`src/rtl/dmem_arb_pkg.sv`:
```
// Shared types and default sizes for the data-memory arbiter.
package dmem_arb_pkg;

  localparam int DMEM_ADDR_W     = 8;
  localparam int DMEM_DATA_W     = 32;
  localparam int DMEM_STARVE_MAX = 4;

  // Which requester owns the read that is in flight to the memory.
  typedef enum logic [1:0] {
    REQ_NONE = 2'd0,
    REQ_CPU  = 2'd1,
    REQ_DBG  = 2'd2
  } req_owner_e;

  // Arbitration priority state.
  typedef enum logic {
    CPU_PRI    = 1'b0,
    DBG_FORCED = 1'b1
  } arb_state_e;

endpackage

```
`src/rtl/dmem_arb_stats.sv`:
```
// Saturating 32-bit grant/conflict counters for the data-memory arbiter.
// Only instantiated when DMEM_ARB_STATS_EN is defined.
module dmem_arb_stats (
  input  logic        clk,
  input  logic        rst,
  input  logic        cpu_gnt,
  input  logic        dbg_gnt,
  input  logic        conflict,
  output logic [31:0] stat_cpu_grants,
  output logic [31:0] stat_dbg_grants,
  output logic [31:0] stat_conflicts
);

  logic [31:0] cpu_cnt_q, cpu_cnt_d;
  logic [31:0] dbg_cnt_q, dbg_cnt_d;
  logic [31:0] cfl_cnt_q, cfl_cnt_d;

  // Each counter sticks at all-ones instead of wrapping.
  always_comb begin
    cpu_cnt_d = cpu_cnt_q;
    dbg_cnt_d = dbg_cnt_q;
    cfl_cnt_d = cfl_cnt_q;
    if (cpu_gnt  && (cpu_cnt_q != '1)) cpu_cnt_d = cpu_cnt_q + 32'd1;
    if (dbg_gnt  && (dbg_cnt_q != '1)) dbg_cnt_d = dbg_cnt_q + 32'd1;
    if (conflict && (cfl_cnt_q != '1)) cfl_cnt_d = cfl_cnt_q + 32'd1;
  end

  // Counter registers, cleared by reset.
  always_ff @(posedge clk or posedge rst) begin
    if (rst) begin
      cpu_cnt_q <= '0;
      dbg_cnt_q <= '0;
      cfl_cnt_q <= '0;
    end else begin
      cpu_cnt_q <= cpu_cnt_d;
      dbg_cnt_q <= dbg_cnt_d;
      cfl_cnt_q <= cfl_cnt_d;
    end
  end

  assign stat_cpu_grants = cpu_cnt_q;
  assign stat_dbg_grants = dbg_cnt_q;
  assign stat_conflicts  = cfl_cnt_q;

endmodule

```
`src/rtl/dmem_arbiter.sv`:
```
// Arbiter for the single-port data memory shared by the CPU MEM stage and
// the debug/loader port. Grants at most one access per cycle, forces a debug
// win after STARVE_MAX consecutive denied debug cycles, and routes the
// one-cycle-late read data back to whichever requester issued the read.
// Optional statistics counters: define DMEM_ARB_STATS_EN.
module dmem_arbiter
  import dmem_arb_pkg::*;
#(
  parameter int ADDR_W     = DMEM_ADDR_W,
  parameter int DATA_W     = DMEM_DATA_W,
  parameter int STARVE_MAX = DMEM_STARVE_MAX
) (
  input  logic              clk,
  input  logic              rst,
  input  logic              cpu_req_valid,
  output logic              cpu_req_ready,
  input  logic              cpu_req_we,
  input  logic [ADDR_W-1:0] cpu_req_addr,
  input  logic [DATA_W-1:0] cpu_req_wdata,
  output logic              cpu_rsp_valid,
  output logic [DATA_W-1:0] cpu_rsp_rdata,
  input  logic              dbg_req_valid,
  output logic              dbg_req_ready,
  input  logic              dbg_req_we,
  input  logic [ADDR_W-1:0] dbg_req_addr,
  input  logic [DATA_W-1:0] dbg_req_wdata,
  output logic              dbg_rsp_valid,
  output logic [DATA_W-1:0] dbg_rsp_rdata,
  output logic              mem_en,
  output logic              mem_we,
  output logic [ADDR_W-1:0] mem_addr,
  output logic [DATA_W-1:0] mem_wdata,
  input  logic [DATA_W-1:0] mem_rdata,
  output logic [31:0]       stat_cpu_grants,
  output logic [31:0]       stat_dbg_grants,
  output logic [31:0]       stat_conflicts
);

  localparam int CNT_W = (STARVE_MAX < 1) ? 1 : $clog2(STARVE_MAX + 1);
  localparam logic [CNT_W-1:0] STARVE_LIM = CNT_W'(STARVE_MAX);

  arb_state_e        state_q, state_d;
  logic [CNT_W-1:0]  starve_q, starve_d;
  req_owner_e        owner_q, owner_d;
  logic [DATA_W-1:0] cpu_rdata_q, cpu_rdata_d;
  logic [DATA_W-1:0] dbg_rdata_q, dbg_rdata_d;
  logic              cpu_gnt, dbg_gnt;

  // Arbitration state register.
  always_ff @(posedge clk or posedge rst) begin
    if (rst) state_q <= CPU_PRI;
    else     state_q <= state_d;
  end

  // Next state: force debug once the counter is about to hit the limit, so
  // debug wins on the cycle right after its STARVE_MAX-th denial.
  always_comb begin
    state_d = state_q;
    case (state_q)
      CPU_PRI:    if (starve_d == STARVE_LIM) state_d = DBG_FORCED;
      DBG_FORCED: if (dbg_gnt || !dbg_req_valid) state_d = CPU_PRI;
      default:    state_d = CPU_PRI;
    endcase
  end

  // Grant outputs; nothing is granted while reset is asserted.
  always_comb begin
    cpu_gnt = 1'b0;
    dbg_gnt = 1'b0;
    if (!rst) begin
      case (state_q)
        CPU_PRI: begin
          if (cpu_req_valid)      cpu_gnt = 1'b1;
          else if (dbg_req_valid) dbg_gnt = 1'b1;
        end
        DBG_FORCED: begin
          if (dbg_req_valid)      dbg_gnt = 1'b1;
          else if (cpu_req_valid) cpu_gnt = 1'b1;
        end
        default: ;
      endcase
    end
  end

  assign cpu_req_ready = cpu_gnt;
  assign dbg_req_ready = dbg_gnt;

  // Starvation counter: counts consecutive denied debug cycles, saturating.
  always_comb begin
    starve_d = starve_q;
    if (!dbg_req_valid || dbg_gnt)  starve_d = '0;
    else if (starve_q != STARVE_LIM) starve_d = starve_q + CNT_W'(1);
  end

  // Memory port mux from the granted requester; zero when idle.
  always_comb begin
    mem_en    = cpu_gnt | dbg_gnt;
    mem_we    = 1'b0;
    mem_addr  = '0;
    mem_wdata = '0;
    if (cpu_gnt) begin
      mem_we    = cpu_req_we;
      mem_addr  = cpu_req_addr;
      mem_wdata = cpu_req_wdata;
    end else if (dbg_gnt) begin
      mem_we    = dbg_req_we;
      mem_addr  = dbg_req_addr;
      mem_wdata = dbg_req_wdata;
    end
  end

  // Read owner tracking and per-port read-data hold.
  always_comb begin
    owner_d = REQ_NONE;
    if (cpu_gnt && !cpu_req_we)      owner_d = REQ_CPU;
    else if (dbg_gnt && !dbg_req_we) owner_d = REQ_DBG;
    cpu_rdata_d = (owner_q == REQ_CPU) ? mem_rdata : cpu_rdata_q;
    dbg_rdata_d = (owner_q == REQ_DBG) ? mem_rdata : dbg_rdata_q;
  end

  // Counter, owner and held read data registers.
  always_ff @(posedge clk or posedge rst) begin
    if (rst) begin
      starve_q    <= '0;
      owner_q     <= REQ_NONE;
      cpu_rdata_q <= '0;
      dbg_rdata_q <= '0;
    end else begin
      starve_q    <= starve_d;
      owner_q     <= owner_d;
      cpu_rdata_q <= cpu_rdata_d;
      dbg_rdata_q <= dbg_rdata_d;
    end
  end

  // The response cycle passes memory data straight through; otherwise the
  // last returned word is held.
  assign cpu_rsp_valid = (owner_q == REQ_CPU);
  assign dbg_rsp_valid = (owner_q == REQ_DBG);
  assign cpu_rsp_rdata = cpu_rdata_d;
  assign dbg_rsp_rdata = dbg_rdata_d;

`ifdef DMEM_ARB_STATS_EN
  logic conflict;
  assign conflict = cpu_req_valid & dbg_req_valid;

  dmem_arb_stats u_stats (
    .clk             (clk),
    .rst             (rst),
    .cpu_gnt         (cpu_gnt),
    .dbg_gnt         (dbg_gnt),
    .conflict        (conflict),
    .stat_cpu_grants (stat_cpu_grants),
    .stat_dbg_grants (stat_dbg_grants),
    .stat_conflicts  (stat_conflicts)
  );
`else
  assign stat_cpu_grants = '0;
  assign stat_dbg_grants = '0;
  assign stat_conflicts  = '0;
`endif

endmodule
```
`config.mk`:
```
export PLATFORM = ihp-sg13g2
export DESIGN_NAME = dmem_arbiter
export DESIGN_NICKNAME = d
export VERILOG_FILES = /design/src/rtl/dmem_arb_pkg.sv /design/src/rtl/dmem_arb_stats.sv /design/src/rtl/dmem_arbiter.sv
export SDC_FILE = /design/constraint.sdc
export NUM_CORES = 1
export LEC_CHECK = 0
export BUFFER_PORTS_ARGS = -buffer_cell sg13g2_buf_2
export CAP_MARGIN = 5
export CORE_ASPECT_RATIO = 0.7
export CORE_UTILIZATION = 30
export CTS_BUF_LIST = sg13g2_buf_8
export DETAILED_ROUTE_END_ITERATION = 10
export PLACE_DENSITY = 0.6
export SETUP_SLACK_MARGIN = 0.05
export SYNTH_ARGS = -nofsm -noshare
export SYNTH_HDL_FRONTEND = slang
export SYNTH_SLANG_ARGS = --single-unit
```
`constraint.sdc`:
```
create_clock -name clk -period 2.7 [get_ports clk]
set_input_delay 0.405 -clock clk [delete_from_list [all_inputs] [get_ports clk]]
set_output_delay 0.405 -clock clk [all_outputs]
set_load 0.01 [all_outputs]
```
`ihp-sg13g2_excerpts/config.mk`:
```
# From ihp-sg13g2/config.mk (excerpt)
# A value set with ?= is a default, which the design's own settings replace.
export DONT_USE_CELLS += \
sg13g2_lgcp_1 \
sg13g2_sighold \
sg13g2_slgcp_1 \
sg13g2_dfrbp_2
export IO_PLACER_V ?= Metal2
export IO_PLACER_H ?= Metal3
export MIN_ROUTING_LAYER    ?= Metal2
export MAX_ROUTING_LAYER    ?= Metal5
```
`ihp-sg13g2_excerpts/tech.lef`:
```
# From ihp-sg13g2/lef/sg13g2_tech.lef (excerpt)
LAYER Metal2
  TYPE ROUTING ;
  DIRECTION VERTICAL ;
  PITCH 0.48 ;
  WIDTH 0.20 ;
END Metal2
LAYER Metal3
  TYPE ROUTING ;
  DIRECTION HORIZONTAL ;
  PITCH 0.42 ;
  WIDTH 0.20 ;
END Metal3
LAYER Metal4
  TYPE ROUTING ;
  DIRECTION VERTICAL ;
  PITCH 0.48 ;
  WIDTH 0.20 ;
END Metal4
LAYER Metal5
  TYPE ROUTING ;
  DIRECTION HORIZONTAL ;
  PITCH 0.42 ;
  WIDTH 0.20 ;
END Metal5
# From ihp-sg13g2/lef/sg13g2_stdcell.lef (excerpt)
SITE CoreSite
  CLASS CORE ;
  SIZE 0.48 BY 3.78 ;
END CoreSite
```
`ihp-sg13g2_excerpts/setRC.tcl`:
```
# From ihp-sg13g2/setRC.tcl (excerpt)
# kohm/um and pF/um, for estimates until the routed wires are extracted.
set_layer_rc -layer Metal2 -resistance 2.53519E-03 -capacitance 1.69121E-04
set_layer_rc -layer Metal3 -resistance 1.54329E-03 -capacitance 1.82832E-04
set_layer_rc -layer Metal4 -resistance 6.31424E-04 -capacitance 1.66454E-04
set_layer_rc -layer Metal5 -resistance 6.84051E-04 -capacitance 8.57431E-05
set_wire_rc -signal -resistance 2.07259E-03 -capacitance 1.73072E-04
set_wire_rc -clock -resistance 2.48603E-03 -capacitance 1.44812E-04
```
`ihp-sg13g2_excerpts/cells.lib`:
```
/* Parts of the Liberty data used for synthesis and timing (excerpt, values as in the source). It
   holds, for a selection of cell families, the type with the most total area after synthesis (run
   1). Some cells of the worst setup path after synthesis (run 1) are included. Some of that path's
   arcs have their delay table, in full. Everything else is left out. */
/* ihp-sg13g2/lib/sg13g2_stdcell_typ_1p20V_25C.lib */
library (sg13g2_stdcell_typ_1p20V_25C) {
  delay_model : table_lookup;
  capacitive_load_unit (1,pf);
  leakage_power_unit : "1pW";
  time_unit : "1ns";
  voltage_unit : "1V";
  input_threshold_pct_fall : 50;
  input_threshold_pct_rise : 50;
  nom_temperature : 25;
  nom_voltage : 1.2;
  output_threshold_pct_fall : 50;
  output_threshold_pct_rise : 50;
  slew_lower_threshold_pct_fall : 20;
  slew_lower_threshold_pct_rise : 20;
  slew_upper_threshold_pct_fall : 80;
  slew_upper_threshold_pct_rise : 80;
  operating_conditions (sg13g2_stdcell_typ_1p20V_25C) {
    process : 1;
    temperature : 25;
    voltage : 1.2;
  }
  lu_table_template (TIMING_DELAY_7x7ds1) {
    variable_1 : input_net_transition;
    variable_2 : total_output_net_capacitance;
  }
  cell (sg13g2_buf_1) {
    area : 7.2576;
    cell_leakage_power : 110.317;
    pin (X) {
      direction : "output";
      function : "A";
      max_capacitance : 0.3;
    }
    pin (A) {
      direction : "input";
      capacitance : 0.00226339;
    }
  }
  cell (sg13g2_buf_8) {
    area : 23.5872;
    pin (X) {
      direction : "output";
      function : "A";
      max_capacitance : 2.4;
      timing () {
        related_pin : "A";
        timing_sense : positive_unate;
        timing_type : combinational;
        cell_fall (TIMING_DELAY_7x7ds1) {
          index_1 ("0.0186, 0.0966, 0.174, 0.3294, 0.6408, 1.263, 2.5074");
          index_2 ("0.001, 0.1872, 0.312, 0.5184, 0.864, 1.44, 2.4");
          values ( \
            "0.0630408, 0.128584, 0.164302, 0.222447, 0.319423, 0.480942, 0.749679", \
            "0.100198, 0.166951, 0.202729, 0.260967, 0.357986, 0.519298, 0.787991", \
            "0.124937, 0.193854, 0.229647, 0.287936, 0.384826, 0.546217, 0.814808", \
            "0.160674, 0.234479, 0.270332, 0.328381, 0.425315, 0.58644, 0.855168", \
            "0.209615, 0.292884, 0.329405, 0.386781, 0.483137, 0.643491, 0.912004", \
            "0.270826, 0.368124, 0.405768, 0.465241, 0.5607, 0.720198, 0.98756", \
            "0.347584, 0.465706, 0.509064, 0.569767, 0.666411, 0.82741, 1.09411" \
          );
        }
      }
    }
    pin (A) {
      direction : "input";
      capacitance : 0.00856578;
    }
  }
  cell (sg13g2_dfrbpq_1) {
    area : 48.9888;
    cell_leakage_power : 510.516;
    pin (Q) {
      direction : "output";
      function : "IQ";
      max_capacitance : 0.3;
    }
    pin (CLK) {
      direction : "input";
      capacitance : 0.00276968;
    }
    pin (D) {
      direction : "input";
      capacitance : 0.00141962;
    }
    pin (RESET_B) {
      direction : "input";
      capacitance : 0.00508666;
    }
    ff (IQ,IQN) {
      clear : "RESET_B'";
      clocked_on : "CLK";
      next_state : "D";
    }
  }
  cell (sg13g2_inv_1) {
    area : 5.4432;
    pin (Y) {
      direction : "output";
      function : "!(A)";
      max_capacitance : 0.3;
      timing () {
        related_pin : "A";
        timing_sense : negative_unate;
        timing_type : combinational;
        cell_rise (TIMING_DELAY_7x7ds1) {
          index_1 ("0.0186, 0.0966, 0.174, 0.3294, 0.6408, 1.263, 2.5074");
          index_2 ("0.001, 0.0234, 0.039, 0.0648, 0.108, 0.18, 0.3");
          values ( \
            "0.0205647, 0.0848969, 0.128137, 0.199515, 0.318905, 0.518173, 0.849492", \
            "0.0398334, 0.127379, 0.172342, 0.243951, 0.363448, 0.563548, 0.894211", \
            "0.0494593, 0.16103, 0.211237, 0.285953, 0.405855, 0.604919, 0.93662", \
            "0.06145, 0.213087, 0.276414, 0.363301, 0.491278, 0.693125, 1.02497", \
            "0.0755205, 0.288689, 0.374069, 0.487653, 0.64212, 0.86334, 1.20383", \
            "0.0904964, 0.386189, 0.508826, 0.663145, 0.869187, 1.1435, 1.52963", \
            "0.103076, 0.507299, 0.680755, 0.904929, 1.19043, 1.56201, 2.05537" \
          );
        }
      }
    }
    pin (A) {
      direction : "input";
      capacitance : 0.00286745;
    }
  }
  cell (sg13g2_mux2_1) {
    area : 18.144;
    cell_leakage_power : 246.339;
    pin (X) {
      direction : "output";
      function : "(!S*A0)+(S*A1)";
      max_capacitance : 0.3;
    }
    pin (A0) {
      direction : "input";
      capacitance : 0.00278055;
    }
    pin (A1) {
      direction : "input";
      capacitance : 0.00288461;
    }
    pin (S) {
      direction : "input";
      capacitance : 0.00505031;
    }
  }
  cell (sg13g2_o21ai_1) {
    area : 9.072;
    pin (Y) {
      direction : "output";
      function : "!((A1+A2)*B1)";
      max_capacitance : 0.3;
      timing () {
        related_pin : "A2";
        timing_sense : negative_unate;
        timing_type : combinational;
        cell_rise (TIMING_DELAY_7x7ds1) {
          index_1 ("0.0186, 0.0966, 0.174, 0.3294, 0.6408, 1.263, 2.5074");
          index_2 ("0.001, 0.0234, 0.039, 0.0648, 0.108, 0.18, 0.3");
          values ( \
            "0.0584838, 0.216364, 0.323736, 0.501108, 0.797254, 1.29094, 2.11355", \
            "0.0878974, 0.251992, 0.359716, 0.537206, 0.834034, 1.32767, 2.1505", \
            "0.108542, 0.286795, 0.394957, 0.572486, 0.869307, 1.3633, 2.186", \
            "0.138326, 0.351492, 0.466028, 0.646014, 0.942668, 1.43697, 2.25916", \
            "0.182284, 0.454787, 0.590403, 0.787454, 1.09313, 1.58775, 2.4096", \
            "0.246029, 0.602823, 0.773941, 1.01491, 1.36082, 1.8818, 2.7062", \
            "0.341258, 0.812032, 1.03885, 1.34698, 1.78162, 2.39048, 3.28783" \
          );
        }
      }
    }
    pin (A1) {
      direction : "input";
      capacitance : 0.00337155;
    }
    pin (A2) {
      direction : "input";
      capacitance : 0.0033406;
    }
    pin (B1) {
      direction : "input";
      capacitance : 0.00320963;
    }
  }
}
```
**Use of the excerpt's cells after synthesis (run 1)**

Instances and area:

| cell type | number | area of all instances (um^2) |
|---|---|---|
| dfrbpq_1 | 70 | 3,429.2 |
| mux2_1 | 64 | 1,161.2 |
| buf_1 | 100 | 725.8 |
| o21ai_1 | 43 | 390.1 |
| inv_1 | 47 | 255.8 |
| buf_8 | 8 | 188.7 |
| other types (13) | 71 | 662.3 |
| total | 403 | 6,813.1 |

**Worst setup path after synthesis (run 1), arc by arc**

No wires, ideal clock.

- Path kind: input port to output port
- Arrival at the input port: 0.4050 ns

Arcs:

| cell type | pins | edge in and out | input transition (ns) | output load (pF) | arc delay (ns) | output arrival (ns) |
|---|---|---|---|---|---|---|
| inv_1 | A -> Y | fall -> rise | 0.0000 | 0.3599 | 1.0042 | 1.4092 |
| nand3b_1 | C -> Y | rise -> fall | 1.4522 | 0.0084 | 0.3059 | 1.7151 |
| buf_8 | A -> X | fall -> fall | 0.2393 | 0.0432 | 0.1560 | 1.8711 |
| buf_8 | A -> X | fall -> fall | 0.0403 | 0.0315 | 0.0842 | 1.9553 |
| o21ai_1 | A2 -> Y | fall -> rise | 0.0280 | 0.0100 | 0.1258 | 2.0811 |

- Arrival time: 2.0811 ns
- Data required time: 2.2950 ns
- Slack: 0.2139 ns

==> results of run 1 <==
[cells in the mapped netlist]
master and number:
nand2_1 1, buf_8 8, nand3b_1 2, o21ai_1 43, dfrbpq_1 70, nor2b_1 4
buf_1 100, inv_1 47, nor3_1 1, nand2b_1 2, nor2_1 4, a21oi_1 3
mux2_1 64, buf_2 7, buf_4 3, xnor2_1 1, nand3_1 41, and2_1 1
tielo 1
[logic make-up after synthesis]
group | Yosys count | synth area share
buf+inv | 165 | 0.1875
other cells | 1 | 0.001065
flops | 70 | 0.5033
mux | 64 | 0.1704
xor+xnor | 1 | 0.002130
compound gates | 46 | 0.06125
simple gates | 56 | 0.07430
[worst max path at each step]
| stage | start | end | slack, ps | cells after the start |
|---|---|---|---|---|
| global placement | rst | mem_addr[5] | 830 | 7 |
| finish | rst | mem_addr[2] | 780 | 7 |
| global route | rst | mem_addr[6] | 650 | 7 |
| detailed placement | rst | mem_addr[2] | 760 | 7 |
| floorplan | rst | mem_addr[1] | 210 | 5 |
| CTS | rst | mem_addr[2] | 760 | 7 |
[metal layers]
metal / global-route usage / vias to the layer above / share of wire
Metal1: - / 1710 / -
Metal4: 0.0007570 / 0 / 0.0062
Metal5: 0 / - / 0
Metal2: 0.1803 / 1524 / 0.54
Metal3: 0.1223 / 29 / 0.45
[sequential cells by signal (all words and copies together), names as in the netlist]
name	count
cpu_rdata_q	32
starve_q	3
owner_q	2
state_q	1
dbg_rdata_q	32
[worst max-delay path, stage by stage]
cell      delay (ps)
buf_2             70
inv_1            150
nand3b_1         310
buf_1            200
buf_2            150
o21ai_1          120
buf_2            120
[area by class of cell]
type | instances | area (um^2) | share of cell area
clock buffers | 17 | 401.0 | 0.04314
clock inverters | 10 | 54.43 | 0.005856
inverters | 47 | 255.8 | 0.02752
flip-flops and latches | 70 | 3429 | 0.3689
multi-input cells | 167 | 2099 | 0.2258
tie cells | 96 | 696.7 | 0.07496
repair buffers | 267 | 2359 | 0.2538
[power by group through the flow]
| stage | clock, W | combinational, W | sequential (W) |
|---|---|---|---|
| final | 0.000766 | 0.000615 | 0.00171 |
| after global routing | 0.000836 | 0.000671 | 0.00172 |
| after CTS | 0.000787 | 0.000615 | 0.00171 |
| after detailed placement | 0 | 0.000608 | 0.00172 |
| after global placement | 0 | 0.000605 | 0.00172 |
| after floorplan | 0 | 0.000331 | 0.00171 |
[per-stage QoR]
step | worst slack, ps | power (W) | area, um^2 | std cells
floorplan | 213.9 | 0.002043 | 7503 | 498
global placement | 828.8 | 0.002322 | 8840 | 647
detailed placement | 761.9 | 0.002333 | 8840 | 647
CTS | 763.0 | 0.003113 | 9295 | 674
global route | 652.3 | 0.003229 | 9295 | 674
finish | 776.1 | 0.003090 | 9295 | 674
==> results.yml, run 1 <==
drt:
  drtAntennaViolNets: 0
  firstDrtPassIters: 4
  routed_via_density: 4.841
  wl_mm: 20.02
  dr_wl_metal3_mm: 9.039
  wl_metal2_mm: 10.85
  drc: 0
  drt_iter0_drc: 151
  vias: 3263
  wl_per_cell_um: 29.70
  wl_metal4_um: 125
synth:
  synth_top_area_frac: 0.5033
  yosys-top-cells-area: "dfrbpq_1 50%, mux2_1 17%, buf_1 11%"
  yosys_warnings: 1
  syn_area_um2: 6813
  avgSynthCellArea_um2: 16.91
  synth_area_leader_cell: "dfrbpq_1"
  yosysUniqueCellTypes: 19
  yosysSeqAreaShare: 0.5033
  synth_seq_cells: 70
  syn_inst: 403
timing:
  min_period_over_period: 0.7126
  rsz0062_at_grt: "no"
  fin_crit_ps: 1924
  fmax_mhz: 519.8
  worstMarginPinSlew_ps: 350.3
  drv_fanout: 1
  report.final.slew_viol_count: 0
  hold_ws_ps: 296.7
  fin_skew_ps: 3.996
  finalSetupTns_ps: 0
  final-setup-viol-count: 0
  hold_violations: 0
  relSlewSlack: 0.8603
power:
  sw_frac_of_total: 0.2099
  p_clk_frac: 0.248
  power_density_nw_per_um2: 332.4
  power_leakage_nw: 838.5
  p_seq_frac: 0.553
  pwr-share-comb: 0.199
  ir_drop_v: 0.003876
  net-switching-power_w: 0.0006486
  p_int_w: 0.002441
finish:
  fillers: 1313
  nNetsFinal: 784
  final_cell_mix: "232 x buf_2, 96 x tielo, 70 x dfrbpq_1"
  layout_commonest_cell: "buf_2"
  diodes: 0
  drive_above_1_share: 0.3694
  area_growth_pct: 36.43
  final_core_util: 0.4281
clocking:
  htree_levels: 4
  cts_buffer_depth: 2
  numClockSinks: 70
  cts_hold_buf: 0
  cts_setup_buffers: 0
  cts_buffers: 17
  path_clk_slew_ps: 30
  cts_tree: "built"
  insertion_delay_ps: 230
  ctsResizeCount: 0
  cts_root_buf: "buf_8"
global_routing:
  antenna_found_initial: 0
  grt_pass1_vias: 3667
  grt_remaining_overflow: 0
  grt_pass1_wl_mm: 28.70
  grt_max_degree: 17
  grtUsageTotal: 0.07449
min_path:
  min_to: "owner_q[0]"
  holdCritPathClass: "in -> reg"
  whs_path_depth: 2
  hp-start: "cpu_req_we"
floorplanning:
  dieArea_um2: 34650
  die_height_um: 161.1
  row_count: 32
  start_util: 0.3138
  fp.coreArea_um2: 21710
  die_w_um: 215.1
  num_tap_cells: 0
  ios: 324
setup_path:
  ff2ff_path_depth: 4
  criticalPathCategory: "in -> out"
  cp.required_ps: 2300
  reg2reg_to: "cpu_rdata_q[4]"
  r2r_slack_ps: 1450
  cp-end-kind: "output port"
  crit_fanout: 8
  cp-start-kind: "input port"
  regToRegStartpoint: "owner_q[1]"
  cp.arrival_ps: 1520
placed_design:
  dp_hpwl_mm: 17.11
  io_buffer_count: 227
  globalplace.congestion: 0.6148
flow_run:
  cap_violations: 0
outcome:
  violations: "max-fanout violations"
  status: "complete, but fails checks"
No activity file was read; power rests on OpenSTA's default activity.
==> run 2, diff against run 1 <==
- PLACE_DENSITY: 0.6 -> 0.63
- clock period: 2.7 -> 1.7 ns (I/O delays scaled with it)
==> results.yml, run 2 (synthesis results as in run 1) <==
placed_design:
  io_buffer_count: 227
  globalplace.congestion: 0.6056
  dp_hpwl_mm: 17.13
  preCtsSetupSlack_ps: 239.2
clocking:
  cts_root_buf: "buf_8"
  path_clk_slew_ps: 30
  cts_hold_buf: 0
  cts_buffers: 17
  ctsResizeCount: 0
  numClockSinks: 70
  cts_buffer_depth: 2
  insertion_delay_ps: 230
  cts_setup_buffers: 0
  cts_tree: "built"
  htree_levels: 4
finish:
  final_cell_mix: "235 x buf_2, 96 x tielo, 70 x dfrbpq_1"
  fillers: 1323
  reg_top3: "cpu_rdata_q: 32 flops, dbg_rdata_q: 32 flops, starve_q: 3 flops"
  layout_commonest_cell: "buf_2"
  nNetsFinal: 786
  drive_above_1_share: 0.3757
  area_growth_pct: 36.86
  diodes: 0
floorplanning:
  fp.coreArea_um2: 21710
  row_count: 32
  ios: 324
  num_tap_cells: 0
  die_w_um: 215.1
  die_height_um: 161.1
  start_util: 0.3138
  dieArea_um2: 34650
flow_run:
  cap_violations: 0
drt:
  wl_per_cell_um: 29.38
  drtAntennaViolNets: 0
  vias: 3322
  wl_mm: 19.86
  drt_iter0_drc: 151
  routed_via_density: 4.914
  drc: 0
  firstDrtPassIters: 4
timing:
  fmax_mhz: 656.2
  drv_fanout: 1
  fin_crit_ps: 1524
  worst_slack_ps: 176.1
  hold_violations: 0
  finalSetupTns_ps: 0
  fin_skew_ps: 10.60
  final-setup-viol-count: 0
  relSlewSlack: 0.8860
  worstMarginPinSlew_ps: 285.8
  min_period_over_period: 0.8964
  rsz0062_at_grt: "no"
  hold_ws_ps: 158.8
  report.final.slew_viol_count: 0
outcome:
  violations: "max-fanout violations"
  status: "complete, but fails checks"
setup_path:
  cp.arrival_ps: 1270
  slowest_delay_ps: 220
  crit_slowest_cell: "mux2_1"
  cp-end-kind: "output port"
  cp.required_ps: 1440
  critical_path.cell_chain: "nand2b_1 > buf_1 > buf_2 > mux2_1 > buf_2"
  r2r_slack_ps: 630
  crit_fanout: 8
  path_buf_inv: 3
  crit_top_cell: "buf_2"
  criticalPathCategory: "reg -> out"
  crit_family: "buffers and inverters"
  cp-start-kind: "flip-flop"
global_routing:
  grt_max_degree: 17
  antenna_found_initial: 0
  grt_pass1_vias: 3649
  grt_remaining_overflow: 0
  grtUsageTotal: 0.07267
  grt_pass1_wl_mm: 28.17
power:
  power_density_nw_per_um2: 526.0
  power_leakage_nw: 837.1
  ir_drop_v: 0.005697
min_path:
  holdCritPathClass: "in -> reg"
-- run 2: changes by cell type in the layout (fill, tap and decap cells not counted) --
| cell | change |
|---|---|
| buf_1 | -2 |
| buf_2 | +3 |
| buf_4 | +1 |
| inv_1 | -1 |
| inv_2 | +1 |
-- run 2: final timing paths --
check	startpoint	to	cells after the start
setup / recovery	owner_q[1]	cpu_rsp_rdata[0]	5
hold / removal	cpu_req_we	owner_q[0]	2
setup reg to reg	owner_q[1]	cpu_rdata_q[0]	4
hold reg to reg	starve_q[2]	starve_q[2]	2
max in group asynchronous	rst	cpu_rdata_q[3]	6
min in group asynchronous	rst	cpu_rdata_q[4]	3
-- run 2: cell type report --
class	instances	area [um^2]	area share
flip-flops and latches	70	3429	0.3678
repair buffers	269	2386	0.2559
multi-input cells	167	2099	0.2251
tie cells	96	696.7	0.07472
clock buffers	17	401.0	0.04300
inverters	47	257.6	0.02763
clock inverters	10	54.43	0.005838
-- run 2: per-layer routing --
metal	global-route usage	wire length, um
Metal2	0.1718	10710
Metal3	0.1231	9011
Metal4	0	140
Metal5	0	0
-- run 2: worst reg2reg max path, stage by stage, from the launching register on --
cell and delay [ps]:
dfrbpq_1 180, nand2b_1 130, buf_1 200, buf_2 200, mux2_1 230
-- run 2: power breakdown --
part	total, W	switching (W)	internal, W
clock	0.00121	0.000465	0.000744
sequential	0.00272	0.0000611	0.00266
combinational	0.000978	0.000500	0.000478
total	0.00490	0.00103	0.00388
-- run 2: stage by stage --
step,cells,area (um^2),utilization,total power [W]
after floorplan,498,7504,-,0.003239
after global placement,649,8869,0.4084,0.003696
after detailed placement,649,8869,0.4084,0.003710
after CTS,676,9324,0.4294,0.004935
after global routing,676,9324,0.4294,0.005114
final,676,9324,0.4294,0.004905
==> run 3, diff against run 2 <==
- BUFFER_PORTS_ARGS: -buffer_cell sg13g2_buf_2 -> unset
- DONT_BUFFER_PORTS: unset -> 1
- PLACE_DENSITY: 0.63 -> 0.49
==> results.yml, run 3 (synthesis results as in run 1) <==
clocking:
  numClockSinks: 70
  cts_tree: "built"
  ctsResizeCount: 0
  htree_levels: 4
  insertion_delay_ps: 220
  cts_hold_buf: 0
  cts_buffer_depth: 2
  cts_setup_buffers: 0
  cts_root_buf: "buf_8"
  cts_buffers: 17
  path_clk_slew_ps: 30
min_path:
  holdCritPathClass: "in -> reg"
  min_to: "owner_q[0]"
  whs_path_depth: 1
  hp-start: "cpu_req_we"
setup_path:
  cp-start-kind: "flip-flop"
  slowest_delay_ps: 210
  crit_slowest_cell: "buf_1"
  regToRegStartpoint: "owner_q[0]"
  r2r_slack_ps: 580
  path_buf_inv: 3
  cp.required_ps: 1440
  ff2ff_path_depth: 4
  crit_family: "buffers and inverters"
  critical_path.cell_chain: "nor2b_1 > nand3b_1 > buf_4 > buf_1 > buf_1 > o21ai_1"
  criticalPathCategory: "reg -> out"
  crit_fanout: 8
  critical_path.startpoint: "state_q"
  reg2reg_to: "dbg_rdata_q[11]"
  crit_top_cell: "buf_1"
  cp.arrival_ps: 1240
  cp-end-kind: "output port"
placed_design:
  io_buffer_count: 0
  dp_hpwl_mm: 14.64
  place_inst: 419
  dpl_cell_area_um2: 6820
  globalplace.congestion: 0.6025
finish:
  area_growth_pct: 6.791
  diodes: 0
  layout.cells.non_filler: 446
  drive_above_1_share: 0.05830
  layout_commonest_cell: "tielo"
  nNetsFinal: 556
  reg_top3: "cpu_rdata_q: 32 flops, dbg_rdata_q: 32 flops, starve_q: 3 flops"
  final_area_um2: 7276
  final_cell_mix: "96 x tielo, 70 x dfrbpq_1, 64 x mux2_1"
  final_core_util: 0.3351
outcome:
  status: "complete, but fails checks"
  violations: "max-fanout violations"
floorplanning:
  row_count: 32
  ios: 324
  num_tap_cells: 0
  fp.coreArea_um2: 21710
  die_height_um: 161.1
  start_util: 0.3138
  die_w_um: 215.1
  dieArea_um2: 34650
drt:
  wl_metal4_um: 95
  firstDrtPassIters: 5
  drtAntennaViolNets: 0
  routed_via_density: 5.677
  wl_per_cell_um: 38.54
  wl_metal2_mm: 9.290
  dr_wl_metal3_mm: 7.801
  drc: 0
  vias: 2532
  wl_mm: 17.19
  drt_iter0_drc: 103
global_routing:
  grt_pass1_vias: 2866
  grt_pass1_wl_mm: 24.05
  grt_max_degree: 17
  grtUsageTotal: 0.06335
  grt_remaining_overflow: 0
  antenna_found_initial: 0
timing:
  hold_violations: 0
  fmax_mhz: 668.0
  finalSetupTns_ps: 0
  rsz0062_at_grt: "no"
  fin_crit_ps: 1497
  min_period_over_period: 0.8805
  worstMarginPinSlew_ps: 260.6
  report.final.slew_viol_count: 0
  drv_fanout: 1
  relSlewSlack: 0.8961
  final-setup-viol-count: 0
  fin_skew_ps: 7.217
power:
  p_seq_frac: 0.596
  p_clk_frac: 0.268
  power_leakage_nw: 940.2
  net-switching-power_w: 0.0009301
  p_int_w: 0.003615
  ir_drop_v: 0.009877
  power_density_nw_per_um2: 624.8
  pwr-share-comb: 0.136
  sw_frac_of_total: 0.2046
flow_run:
  cap_violations: 0
run 3: cell types whose count changed in the layout (fill, tap and decap cells not counted):
cell / before / now
buf_8: 17 / 19
buf_4: 1 / 2
buf_1: 33 / 31
buf_2: 235 / 4
run 3: final cells by class:
| class | instances | area [um^2] |
|---|---|---|
| Sequential cell | 70 | 3429 |
| Fill cell | 1389 | 14440 |
| Clock buffer | 17 | 401.0 |
| Clock inverter | 10 | 54.43 |
| Timing Repair Buffer | 39 | 337.5 |
| Multi-Input combinational cell | 167 | 2099 |
| Inverter | 47 | 257.6 |
| Tie cell | 96 | 696.7 |
run 3: worst max path at each step:
| stage | slack, ps | endpoint | cells after the start |
|---|---|---|---|
| floorplan | 100 | mem_addr[1] | 5 |
| global placement | 390 | mem_addr[1] | 6 |
| detailed placement | 370 | mem_addr[2] | 6 |
| CTS | 200 | dbg_rsp_rdata[11] | 4 |
| global route | 80 | mem_addr[5] | 6 |
| finish | 200 | mem_wdata[1] | 6 |
run 3: worst register-to-register path, stage delays in order (launching register included):
cell      delay (ps)
dfrbpq_1         180
nand2b_1         150
buf_4            180
buf_1            220
mux2_1           260
run 3: routing by layer:
metal | vias up | GRT usage | part of all wire
Metal4 | 0 | 0 | 0.0055
Metal2 | 1241 | 0.1500 | 0.54
Metal5 | - | 0 | 0
Metal1 | 1260 | - | -
Metal3 | 31 | 0.1072 | 0.45
run 3: metrics by stage:
stage | hold WS (ps) | total power (W) | setup WS (ps)
6_report | 92.15 | 0.004546 | 203.1
5_1_grt | 78.85 | 0.004754 | 83.90
4_1_cts | 80.72 | 0.004597 | 195.4
3_5_place_dp | 300.0 | 0.003349 | 365.1
3_3_place_gp | 296.5 | 0.003346 | 386.5
2_1_floorplan | 273.8 | 0.003239 | 100.1
run 3: power groups by stage:
stage,logic (W),registers (W),clock network [W]
after floorplan,0.000525,0.00271,0
after global placement,0.000620,0.00273,0
after detailed placement,0.000619,0.00273,0
after CTS,0.000622,0.00271,0.00126
after global routing,0.000682,0.00273,0.00134
final,0.000617,0.00271,0.00122
